## config.mk

```make
export PLATFORM = ihp-sg13g2
export DESIGN_NAME = toggle_pulse_gen
export DESIGN_NICKNAME = d
export VERILOG_FILES = /design/src/rtl/toggle_pulse_gen.sv
export SDC_FILE = /design/constraint.sdc
export NUM_CORES = 1
export LEC_CHECK = 0
export ABC_AREA = 0
export BUFFER_PORTS_ARGS = -buffer_cell sg13g2_buf_2
export CORE_AREA = 25 25 88 91
export CTS_CLUSTER_DIAMETER = 100
export DETAILED_ROUTE_END_ITERATION = 8
export DIE_AREA = 0 0 113 116
export HOLD_SLACK_MARGIN = 0.06
export PLACE_DENSITY = 0.38
export SETUP_SLACK_MARGIN = 0.3
export SYNTH_ARGS = -nofsm -noshare
export SYNTH_HDL_FRONTEND = slang
export SYNTH_SLANG_ARGS = --single-unit
```

## constraint.sdc

```tcl
create_clock -name CLK -period 0.93 [get_ports CLK]
set_input_delay 0.186 -clock CLK [delete_from_list [all_inputs] [get_ports CLK]]
set_output_delay 0.186 -clock CLK [all_outputs]
set_load 0.05 [all_outputs]
```

## src/rtl/toggle_pulse_gen.sv

```systemverilog
// Debounced push-button to single-cycle toggle pulse for a downstream T flip-flop.
// Optional auto-repeat while held: define TOGGLE_AUTOREPEAT_EN.
//
// state        | meaning
// -------------+----------------------------------------------------------
// IDLE         | button released and stable, waiting for a rising level
// PRESS_WAIT   | button seen high, counting stable cycles before accepting
// PRESSED      | press accepted, btn_level high, optional repeat running
// RELEASE_WAIT | button seen low, counting stable cycles before releasing
module toggle_pulse_gen #(
    parameter int SYNC_STAGES   = 2,
    parameter int DB_CYCLES     = 4,
    parameter int REPEAT_CYCLES = 16
) (
    input  logic CLK,
    input  logic rst,
    input  logic btn_in,
    input  logic en,
    output logic T,
    output logic btn_level
);

    localparam int CW = $clog2(DB_CYCLES + 1);
    localparam logic [CW-1:0] DB_MAX = CW'(DB_CYCLES);
    localparam logic [CW-1:0] CNT_ONE = CW'(1);

    typedef enum logic [1:0] {
        IDLE         = 2'd0,
        PRESS_WAIT   = 2'd1,
        PRESSED      = 2'd2,
        RELEASE_WAIT = 2'd3
    } state_t;

    if (SYNC_STAGES < 2) begin : g_bad_sync
        $error("SYNC_STAGES must be >= 2");
    end
    if (DB_CYCLES < 1) begin : g_bad_db
        $error("DB_CYCLES must be >= 1");
    end
    if (REPEAT_CYCLES < 2) begin : g_bad_rep
        $error("REPEAT_CYCLES must be >= 2");
    end

    logic [SYNC_STAGES-1:0] sync_q, sync_d;
    state_t                 state_q, state_d;
    logic [CW-1:0]          cnt_q, cnt_d;
    logic                   t_q, t_d;
    logic                   level_q, level_d;
    logic                   btn_sync;
    logic                   entry_pulse;

`ifdef TOGGLE_AUTOREPEAT_EN
    localparam int RW = $clog2(REPEAT_CYCLES);
    localparam logic [RW-1:0] REP_LOAD = RW'(REPEAT_CYCLES - 1);
    logic [RW-1:0] rep_q, rep_d;
`endif

    assign btn_sync = sync_q[SYNC_STAGES-1];

    always_comb begin
        sync_d      = {sync_q[SYNC_STAGES-2:0], btn_in};
        state_d     = state_q;
        cnt_d       = cnt_q;
        entry_pulse = 1'b0;
        t_d         = 1'b0;
`ifdef TOGGLE_AUTOREPEAT_EN
        rep_d       = REP_LOAD;
`endif

        case (state_q)
            IDLE: begin
                cnt_d = '0;
                if (btn_sync) begin
                    state_d = PRESS_WAIT;
                    cnt_d   = CNT_ONE;
                end
            end
            PRESS_WAIT: begin
                if (!btn_sync) begin
                    state_d = IDLE;
                    cnt_d   = '0;
                end else if (cnt_q == DB_MAX) begin
                    state_d     = PRESSED;
                    cnt_d       = '0;
                    entry_pulse = 1'b1;
                end else begin
                    cnt_d = cnt_q + CNT_ONE;
                end
            end
            PRESSED: begin
                if (!btn_sync) begin
                    state_d = RELEASE_WAIT;
                    cnt_d   = CNT_ONE;
                end else begin
`ifdef TOGGLE_AUTOREPEAT_EN
                    // Period restarts on every entry, so the first repeat lands
                    // REPEAT_CYCLES after the entry pulse.
                    if (rep_q == '0) begin
                        t_d   = en;
                        rep_d = REP_LOAD;
                    end else begin
                        rep_d = rep_q - RW'(1);
                    end
`endif
                end
            end
            RELEASE_WAIT: begin
                if (btn_sync) begin
                    state_d = PRESSED;
                    cnt_d   = '0;
                end else if (cnt_q == DB_MAX) begin
                    state_d = IDLE;
                    cnt_d   = '0;
                end else begin
                    cnt_d = cnt_q + CNT_ONE;
                end
            end
            default: begin
                state_d = IDLE;
                cnt_d   = '0;
            end
        endcase

        if (entry_pulse) begin
            t_d = en;
        end
        level_d = (state_d == PRESSED) || (state_d == RELEASE_WAIT);
    end

    always_ff @(posedge CLK or negedge rst) begin
        if (!rst) begin
            sync_q  <= '0;
            state_q <= IDLE;
            cnt_q   <= '0;
            t_q     <= 1'b0;
            level_q <= 1'b0;
        end else begin
            sync_q  <= sync_d;
            state_q <= state_d;
            cnt_q   <= cnt_d;
            t_q     <= t_d;
            level_q <= level_d;
        end
    end

`ifdef TOGGLE_AUTOREPEAT_EN
    always_ff @(posedge CLK or negedge rst) begin
        if (!rst) begin
            rep_q <= '0;
        end else begin
            rep_q <= rep_d;
        end
    end
`endif

    assign T         = t_q;
    assign btn_level = level_q;

endmodule

```

==> impl_metrics.env, run 1 <==
export IMPL_wl_metal3_um=609
export IMPL_grt_pass1_vias=312
export IMPL_initial_core_util_pct=16.0
export IMPL_synth_area_um2=640
export IMPL_finalWorstSetupSlack_ns=0.174
export IMPL_numCtsBuffers=3
export IMPL_yosys_warnings=1
export IMPL_drc=0
export IMPL_setup_violations=0
export IMPL_cp_slowest_cell="dfrbpq_2"
export IMPL_track_usage_pct=1.35
export IMPL_synthDominantCellAreaShare_pct=61.2
export IMPL_synth_comb_area_leader="simple AND/OR/NAND/NOR gates"
export IMPL_drive_gt1_share_pct=35.3
export IMPL_hold_viol=0
export IMPL_std_cell_rows=17
export IMPL_io_buffer_count=5
export IMPL_synthTopCellsByArea="dfrbpq_1 61%, xor2_1 4.5%, nor2b_1 4.2%, nand2_1 3.4%, nand4_1 3.4%"
export IMPL_dieArea_um2=13100
export IMPL_grt_pass1_wl_mm=1.89
export IMPL_rsz0062_at_grt="true"
export IMPL_synth_cell_type_count=18
export IMPL_core_um2=4010
export IMPL_grt_max_degree=9
export IMPL_synth_area_mux_share_pct=0
export IMPL_crit_required_ns=0.95
export IMPL_critical_path_peak_fanout=4
export IMPL_wirelength_mm=1.28
export IMPL_post_synth_and_or_nand_nor_area_fraction_pct=23.8
export IMPL_start_kind="flop"
export IMPL_gr_total_overflow=0
export IMPL_fp_dieH_um=116
export IMPL_metal2_length_um=639
export IMPL_synthXorXnorAreaFrac_pct=4.53
export IMPL_postRouteAntennaNets=0
export IMPL_synthTopCellsByCount="8 x dfrbpq_1, 3 x nand2_1, 3 x nor2b_1"
export IMPL_cts_htree_levels=1
export IMPL_num_antenna_cells=0
export IMPL_leakagePower_nw=201
export IMPL_route_detailed_wl_per_inst_um=25.1
export IMPL_ctsRootBufferMaster="buf_2"
export IMPL_wl_metal4_um=32
export IMPL_antenna_found_initial=0
export IMPL_viasPerCell=6.02
export IMPL_cp_slowest_stage_delay_ns=0.21
export IMPL_synth_main_ff_cell="dfrbpq_1"
export IMPL_synth_nets=37
export IMPL_maxCapViolCount=0
export IMPL_period_share_pct=81.2
export IMPL_fin_nets=56
export IMPL_period_needed_ns=0.756
export IMPL_seq_area_frac_synth_pct=61.2
export IMPL_max_freq_mhz=1320
export IMPL_fin_worst_skew_ns=0.000769
export IMPL_dr_pass1_iters=4
export IMPL_worstSetupPathType="flop to flop"
export IMPL_ir_drop_mv=4.03
export IMPL_initialDrtViolationCount=20
export IMPL_num_tap_cells=0
export IMPL_yosysTopAreaCell="dfrbpq_1"
export IMPL_hpwl_um=745
export IMPL_placed_area_um2=691
export IMPL_clkSinkCount=8
export IMPL_clock_latency_ns=0.15
export IMPL_drv_fanout=0
export IMPL_power_density_cell_area_nw_per_um2=1050
export IMPL_synth_area_per_cell_um2=19.4
export IMPL_yosysMostFrequentCell="dfrbpq_1"
export IMPL_crit_arrival_ns=0.78
export IMPL_design_area_um2=829
export IMPL_clk_pin_slew_ns=0.05
export IMPL_syn_inst=33
export IMPL_die_x_um=113
export IMPL_synth_compound_gate_area_share_pct=8.78
export IMPL_maxSlewHeadroom_pct=94.1
export IMPL_final_util_pct=20.7
export IMPL_cts_tree="done"
export IMPL_vias=307
export IMPL_ioPinCount=6
export IMPL_gp_congestion=0.466
export IMPL_tightest_slew_ns=0.147
export IMPL_status="finished clean"
export IMPL_pre_cts_ws_ns=0.222
export IMPL_clock_path_buffers=2
export IMPL_ys_ff_latch=8
export IMPL_hold_class="input port to flop"
export IMPL_setup_tns_ns=0
export IMPL_crit_chain="or2_2 > o21ai_1 > a221oi_1"
export IMPL_area_growth_pct=29.5
export IMPL_crit_path_end_kind="flop"
export IMPL_report_final_slew_viol_count=0
export IMPL_cts_hold_buf=0
critical path: cells and delay by family, from the launching register on:
family           cells  cell delay [ns]
AO/OA/AOI/OAI        2             0.27
flip-flops           1             0.21
AND/OR/NAND/NOR      1             0.15
path summary, 6_finish.rpt:
check | startpoint | endpoint | slack [ns] | depth (start not counted)
setup / recovery | cnt_q[1] | cnt_q[0] | 0.17 | 3
max in group asynchronous | rst | state_q[0] | 0.61 | 1
setup reg to reg | cnt_q[1] | cnt_q[0] | 0.17 | 3
min in group asynchronous | rst | cnt_q[1] | 0.29 | 1
hold / removal | btn_in | sync_q[0] | 0.12 | 1
hold reg to reg | sync_q[0] | sync_q[1] | 0.20 | 0
cells by family after synthesis:
family,count (synthesis)
xor gates and xnor gates,2
and+or+nand+nor,16
buffers and inverters,2
AOI/OAI and AO/OA,5
DFF,8
through the flow:
stage	hold slack, ns	total power, mW	instances
global route	0.101	0.919	51
global placement	0.188	0.669	38
finish	0.117	0.870	51
floorplan	0.184	0.631	33
detailed placement	0.184	0.664	38
CTS	0.111	0.841	46
flip-flops by register name, indices dropped and copies added (netlist names):
name	cells
cnt_q	3
sync_q	2
btn_level	1
state_q	1
T	1
layer usage:
metal   vias up  global-route usage, %  share of wire (%)
Metal3        5                   2.52                 48
Metal2      146                   2.92                 50
Metal1      156                      -                  -
Metal4        0                      0                2.5
Metal5        -                      0                  0
cell usage in the layout, fill, tap and decap left out, types with 2 or more instances in the layout:
cell type / netlist / final
o21ai_1: 2 / 2
xor2_1: 2 / 2
nand4_1: 2 / 2
nor2b_1: 3 / 3
dfrbpq_2: 0 / 5
dfrbpq_1: 8 / 3
inv_1: 2 / 2
nand2_1: 3 / 3
buf_8: 0 / 2
buf_1: 0 / 9
buf_2: 0 / 7
cell type report:
cell class              count  area [um^2]
repair buffers             14          142
fillers                   293         3180
clock buffers               4         34.5
flip-flops and latches      8          401
multi-input cells          23          241
inverters                   2         10.9
power breakdown:
part | switching, mW | internal (mW)
combinational | 0.0853 | 0.0848
clock | 0.0737 | 0.0758
sequential | 0.0303 | 0.520
total | 0.189 | 0.680
repair_timing:
item | in CTS | in global routing
endpoints found under the setup margin | 8 | 8
setup buffers | 4 | 5
gates resized for setup | 4 | 4
pin swaps | 1 | 9
Note: power is estimated with default switching activity, not from simulation.
==> run 2: changes to the inputs <==
- clock period: 0.93 -> 0.8 ns (I/O delays scaled with it)
==> run 2 against run 1 <==
  * Sequential power grew 16%
  * Power grew 18%
  * Clock power rose by 22%
  * Die area stayed put
  * Cell area shrank 0.66%
  * Fmax increased by 0.53%
  * Register-to-register slack lost 0.13 ns
  * Non-clock buffer count is 1 lower
  * Sequential share of layout area increased by 0.54 points
  * Via count is 3.6% higher
  * Global-route usage about the same
  * Cell count is 2.0% lower
  * Critical path type unchanged
  * Critical endpoint is now cnt_q[2]
  * Largest cell class unchanged
==> impl_metrics.env, run 2 (synthesized netlist as in run 1, its figures left out) <==
export IMPL_status="finished clean"
export IMPL_layout_commonest_cell="buf_1"
export IMPL_std_cell_rows=17
export IMPL_rsz0062_at_grt="true"
export IMPL_numCtsBuffers=3
export IMPL_initialDrtViolationCount=17
export IMPL_ctsRootBufferMaster="buf_2"
export IMPL_dieArea_um2=13100
export IMPL_drive_gt1_share_pct=38.0
export IMPL_crit_path_end_kind="flop"
export IMPL_crit_path_start="cnt_q[1]"
export IMPL_core_um2=4010
export IMPL_dr_pass1_iters=2
export IMPL_cts_tree="done"
export IMPL_hold_viol=0
export IMPL_grt_pass1_vias=310
export IMPL_critical_path_peak_fanout=3
export IMPL_vias=318
export IMPL_dp_cells=38
export IMPL_period_share_pct=93.9
export IMPL_num_tap_cells=0
export IMPL_cts_htree_levels=1
export IMPL_hold_class="input port to flop"
export IMPL_wirelength_mm=1.38
export IMPL_reg2reg_depth=4
export IMPL_r2r_start="cnt_q[1]"
export IMPL_io_buffer_count=5
export IMPL_report_final_slew_viol_count=0
export IMPL_crit_required_ns=0.83
export IMPL_leakagePower_nw=201
export IMPL_maxSlewHeadroom_pct=93.9
export IMPL_largest_register_ffs=3
export IMPL_fillCellCount=297
export IMPL_track_usage_pct=1.37
export IMPL_worstSetupPathType="flop to flop"
export IMPL_pre_cts_ws_ns=0.100
export IMPL_fin_nets=55
export IMPL_rrSetupSlack_ns=0.05
export IMPL_num_antenna_cells=0
export IMPL_clk_pin_slew_ns=0.05
export IMPL_largest_register="cnt_q"
export IMPL_viasPerCell=6.36
export IMPL_crit_arrival_ns=0.79
export IMPL_antenna_found_initial=0
export IMPL_area_growth_pct=28.6
export IMPL_layout_common_cells="8 x buf_1, 7 x buf_2, 6 x dfrbpq_2, 3 x nor2b_1, 3 x nand2_1"
export IMPL_gr_total_overflow=0
export IMPL_clock_latency_ns=0.16
export IMPL_drv_fanout=0
export IMPL_setup_violations=0
export IMPL_tightest_slew_ns=0.152
export IMPL_die_x_um=113
export IMPL_start_kind="flop"
export IMPL_grt_max_degree=9
export IMPL_clock_path_buffers=2
export IMPL_reg_top3="cnt_q x3, sync_q x2"
export IMPL_period_needed_ns=0.752
export IMPL_r2r_end="cnt_q[2]"
export IMPL_initial_core_util_pct=16.0
export IMPL_cp_endpoint="cnt_q[2]"
export IMPL_grt_pass1_wl_mm=1.84
export IMPL_power_density_cell_area_nw_per_um2=1250
export IMPL_final_util_pct=20.5
export IMPL_ir_drop_mv=4.44
export IMPL_drc=0
export IMPL_final_cells=50
export IMPL_gp_congestion=0.467
export IMPL_fp_dieH_um=116
export IMPL_clkSinkCount=8
export IMPL_ioPinCount=6
export IMPL_hpwl_um=758
export IMPL_route_detailed_wl_per_inst_um=27.7
export IMPL_fin_worst_skew_ns=0.00328
export IMPL_postRouteAntennaNets=0
export IMPL_worstHoldStart="btn_in"
export IMPL_finalWorstSetupSlack_ns=0.0485
export IMPL_max_freq_mhz=1330
export IMPL_cts_hold_buf=0
export IMPL_maxCapViolCount=0
[run 2: layer usage]
metal | part of all wire (%) | track usage (%) | routed length [um]
Metal2 | 50 | 2.92 | 696
Metal3 | 44 | 2.44 | 606
Metal4 | 5.9 | 0.176 | 81
Metal5 | 0 | 0 | 0
[run 2: where the power goes]
group	switching, mW	total [mW]	internal (mW)
Combinational	0.109	0.204	0.0953
Sequential	0.0327	0.639	0.606
Clock	0.0941	0.183	0.0883
Total	0.236	1.03	0.790
[run 2: area by class of cell]
class                      count  area (um^2)  area share, %
sequential                     8          403           48.9
multi-input combinational     23          241           29.3
timing repair buffer          13          134           16.3
clock buffer                   4         34.5           4.19
inverter                       2         10.9           1.32
[run 2: worst min path at each step]
stage	end	slack, ns	cells after the start
after floorplan	sync_q[1]	0.18	0
after global placement	sync_q[1]	0.19	0
after detailed placement	sync_q[1]	0.18	0
after CTS	sync_q[0]	0.08	1
after global routing	sync_q[0]	0.07	1
final	sync_q[0]	0.08	1
[run 2: metrics by stage]
stage | hold slack, ns | power, mW | instance area, um^2 | TNS (ns)
after global placement | 0.188 | 0.777 | 691 | 0
after floorplan | 0.184 | 0.734 | 646 | 0
after CTS | 0.0815 | 0.985 | 789 | 0
final | 0.0836 | 1.03 | 824 | 0
after detailed placement | 0.184 | 0.770 | 691 | 0
after global routing | 0.0692 | 1.07 | 824 | -0.0232
[run 2: critical path, cell delays in order, from the launching register on]
cell and delay, ns:
dfrbpq_2 0.20, buf_2 0.08, xor2_1 0.16, a22oi_1 0.11, o21ai_1 0.09
[run 2: what timing repair did]
item	4_1_cts	5_1_grt
endpoints found under the hold margin	0	0
setup endpoints to repair	8	8
resized for setup	6	2
setup buffers	4	4
pin swaps	2	7
==> run 3: changes to the inputs <==
- clock period: 0.8 -> 0.9 ns (I/O delays scaled with it)
==> run 3 against run 2 <==
  * Clock power shrank 14%
  * Routed wire length shrank 7.4%
  * Clock skew shrank 0.0014 ns
  * Cell count is the same
  * Sequential power shrank 10%
  * Sequential cell count is the same
  * Critical path type unchanged
  * Critical endpoint unchanged
  * Largest power group unchanged
==> impl_metrics.env, run 3 (synthesized netlist as in run 1, its figures left out) <==
export IMPL_status="finished clean"
export IMPL_setup_violations=0
export IMPL_critical_path_peak_fanout=4
export IMPL_cp_slowest_cell="dfrbpq_2"
export IMPL_clock_path_buffers=2
export IMPL_antenna_found_initial=0
export IMPL_grt_max_degree=9
export IMPL_initialDrtViolationCount=10
export IMPL_metal4_usage_pct=0
export IMPL_fin_nets=55
export IMPL_die_x_um=113
export IMPL_numCtsBuffers=3
export IMPL_max_freq_mhz=1360
export IMPL_setup_tns_ns=0
export IMPL_drv_fanout=0
export IMPL_crit_path_end_kind="flop"
export IMPL_rrSetupSlack_ns=0.16
export IMPL_postRouteAntennaNets=0
export IMPL_maxCapViolCount=0
export IMPL_hold_viol=0
export IMPL_ctsRootBufferMaster="buf_2"
export IMPL_maxSlewHeadroom_pct=94.8
export IMPL_gr_total_overflow=0
export IMPL_track_usage_pct=1.39
export IMPL_cts_tree="done"
export IMPL_viasPerCell=6.02
export IMPL_r2r_end="cnt_q[2]"
export IMPL_clkSinkCount=8
export IMPL_std_cell_rows=17
export IMPL_period_needed_ns=0.736
export IMPL_reg_top3="cnt_q x3, sync_q x2"
export IMPL_cts_htree_levels=1
export IMPL_cp_endpoint="cnt_q[2]"
export IMPL_layout_common_cells="8 x buf_1, 7 x buf_2, 6 x dfrbpq_2, 3 x nor2b_1, 3 x nand2_1"
export IMPL_crit_required_ns=0.93
export IMPL_vias=301
export IMPL_grt_pass1_wl_mm=1.91
export IMPL_hold_class="input port to flop"
export IMPL_ir_drop_mv=3.24
export IMPL_clk_pin_slew_ns=0.05
export IMPL_r2r_start="cnt_q[0]"
export IMPL_crit_arrival_ns=0.76
export IMPL_dieArea_um2=13100
export IMPL_leakagePower_nw=202
export IMPL_grt_busiest_layer="Metal2"
export IMPL_area_growth_pct=28.6
export IMPL_core_um2=4010
export IMPL_gp_congestion=0.467
export IMPL_layout_commonest_cell="buf_1"
export IMPL_tightest_slew_ns=0.129
export IMPL_power_density_cell_area_nw_per_um2=1090
export IMPL_use_metal3_pct=2.49
export IMPL_start_kind="flop"
export IMPL_io_buffer_count=5
export IMPL_largest_register="cnt_q"
export IMPL_reg2reg_depth=4
export IMPL_clock_latency_ns=0.15
export IMPL_largest_register_ffs=3
export IMPL_hpwl_um=719
export IMPL_cp_slowest_stage_delay_ns=0.22
export IMPL_crit_chain="buf_1 > nor2b_1 > a22oi_1 > o21ai_1"
export IMPL_num_antenna_cells=0
export IMPL_fin_hold_ws_ns=0.108
export IMPL_worstSetupPathType="flop to flop"
export IMPL_wirelength_mm=1.28
export IMPL_report_final_slew_viol_count=0
export IMPL_route_detailed_wl_per_inst_um=25.6
export IMPL_fin_worst_skew_ns=0.00193
export IMPL_drive_gt1_share_pct=38.0
export IMPL_fp_dieH_um=116
export IMPL_num_tap_cells=0
export IMPL_ioPinCount=6
export IMPL_crit_path_start="cnt_q[0]"
export IMPL_period_share_pct=81.7
export IMPL_initial_core_util_pct=16.0
export IMPL_dr_pass1_iters=2
export IMPL_drc=0
export IMPL_grt_pass1_vias=320
export IMPL_grt_use_metal2_pct=3.13
export IMPL_rsz0062_at_grt="true"
run 3: cell counts in the layout (fill, tap and decap cells not counted):
Identical to the previous run, type by type.
run 3: how the worst min path moves through the flow:
| stage | start | to | cells past startpoint |
|---|---|---|---|
| floorplan | sync_q[0] | sync_q[1] | 0 |
| global placement | sync_q[0] | sync_q[1] | 0 |
| detailed placement | sync_q[0] | sync_q[1] | 0 |
| CTS | btn_in | sync_q[0] | 1 |
| global route | btn_in | sync_q[0] | 1 |
| finish | btn_in | sync_q[0] | 1 |
run 3: power by group:
part / switching (mW) / internal (mW) / total [mW]
Clock: 0.0791 / 0.0783 / 0.158
Sequential: 0.0345 / 0.539 / 0.574
Combinational: 0.0825 / 0.0844 / 0.167
run 3: layer usage:
| layer | part of all wire [%] | up-vias | wire [um] |
|---|---|---|---|
| Metal1 | - | 154 | - |
| Metal2 | 52 | 143 | 665 |
| Metal3 | 46 | 4 | 590 |
| Metal4 | 1.9 | 0 | 24 |
| Metal5 | 0 | - | 0 |
run 3: stage by stage:
stage / instances / cell area, um^2 / setup slack (ns) / util (%) / power (mW)
after floorplan: 33 / 646 / 0.196 / - / 0.652
after global placement: 38 / 691 / 0.209 / 17.2 / 0.691
after detailed placement: 38 / 691 / 0.213 / 17.2 / 0.685
after CTS: 47 / 797 / 0.202 / 19.9 / 0.874
after global routing: 50 / 824 / 0.116 / 20.5 / 0.941
final: 50 / 824 / 0.164 / 20.5 / 0.898
run 3: final cells by class:
| type | instances | area (um^2) |
|---|---|---|
| multi-input combinational | 23 | 241 |
| fill | 291 | 3190 |
| clock buffer | 4 | 34.5 |
| timing repair buffer | 13 | 134 |
| sequential | 8 | 403 |
| inverter | 2 | 10.9 |
run 3: repair_timing:
item / in CTS / in global routing
pin swaps: 1 / 0
hold buffers: 0 / 0
setup endpoints to repair: 8 / 8
cloned: 0 / 0
gates resized for setup: 6 / 3
setup buffers: 5 / 3
run 3: critical path, delay by kind of cell, from the launching register on:
family          cells  cell delay [ns]
flops               1             0.22
buf+inv             1             0.09
compound gates      2             0.18
simple gates        1             0.12
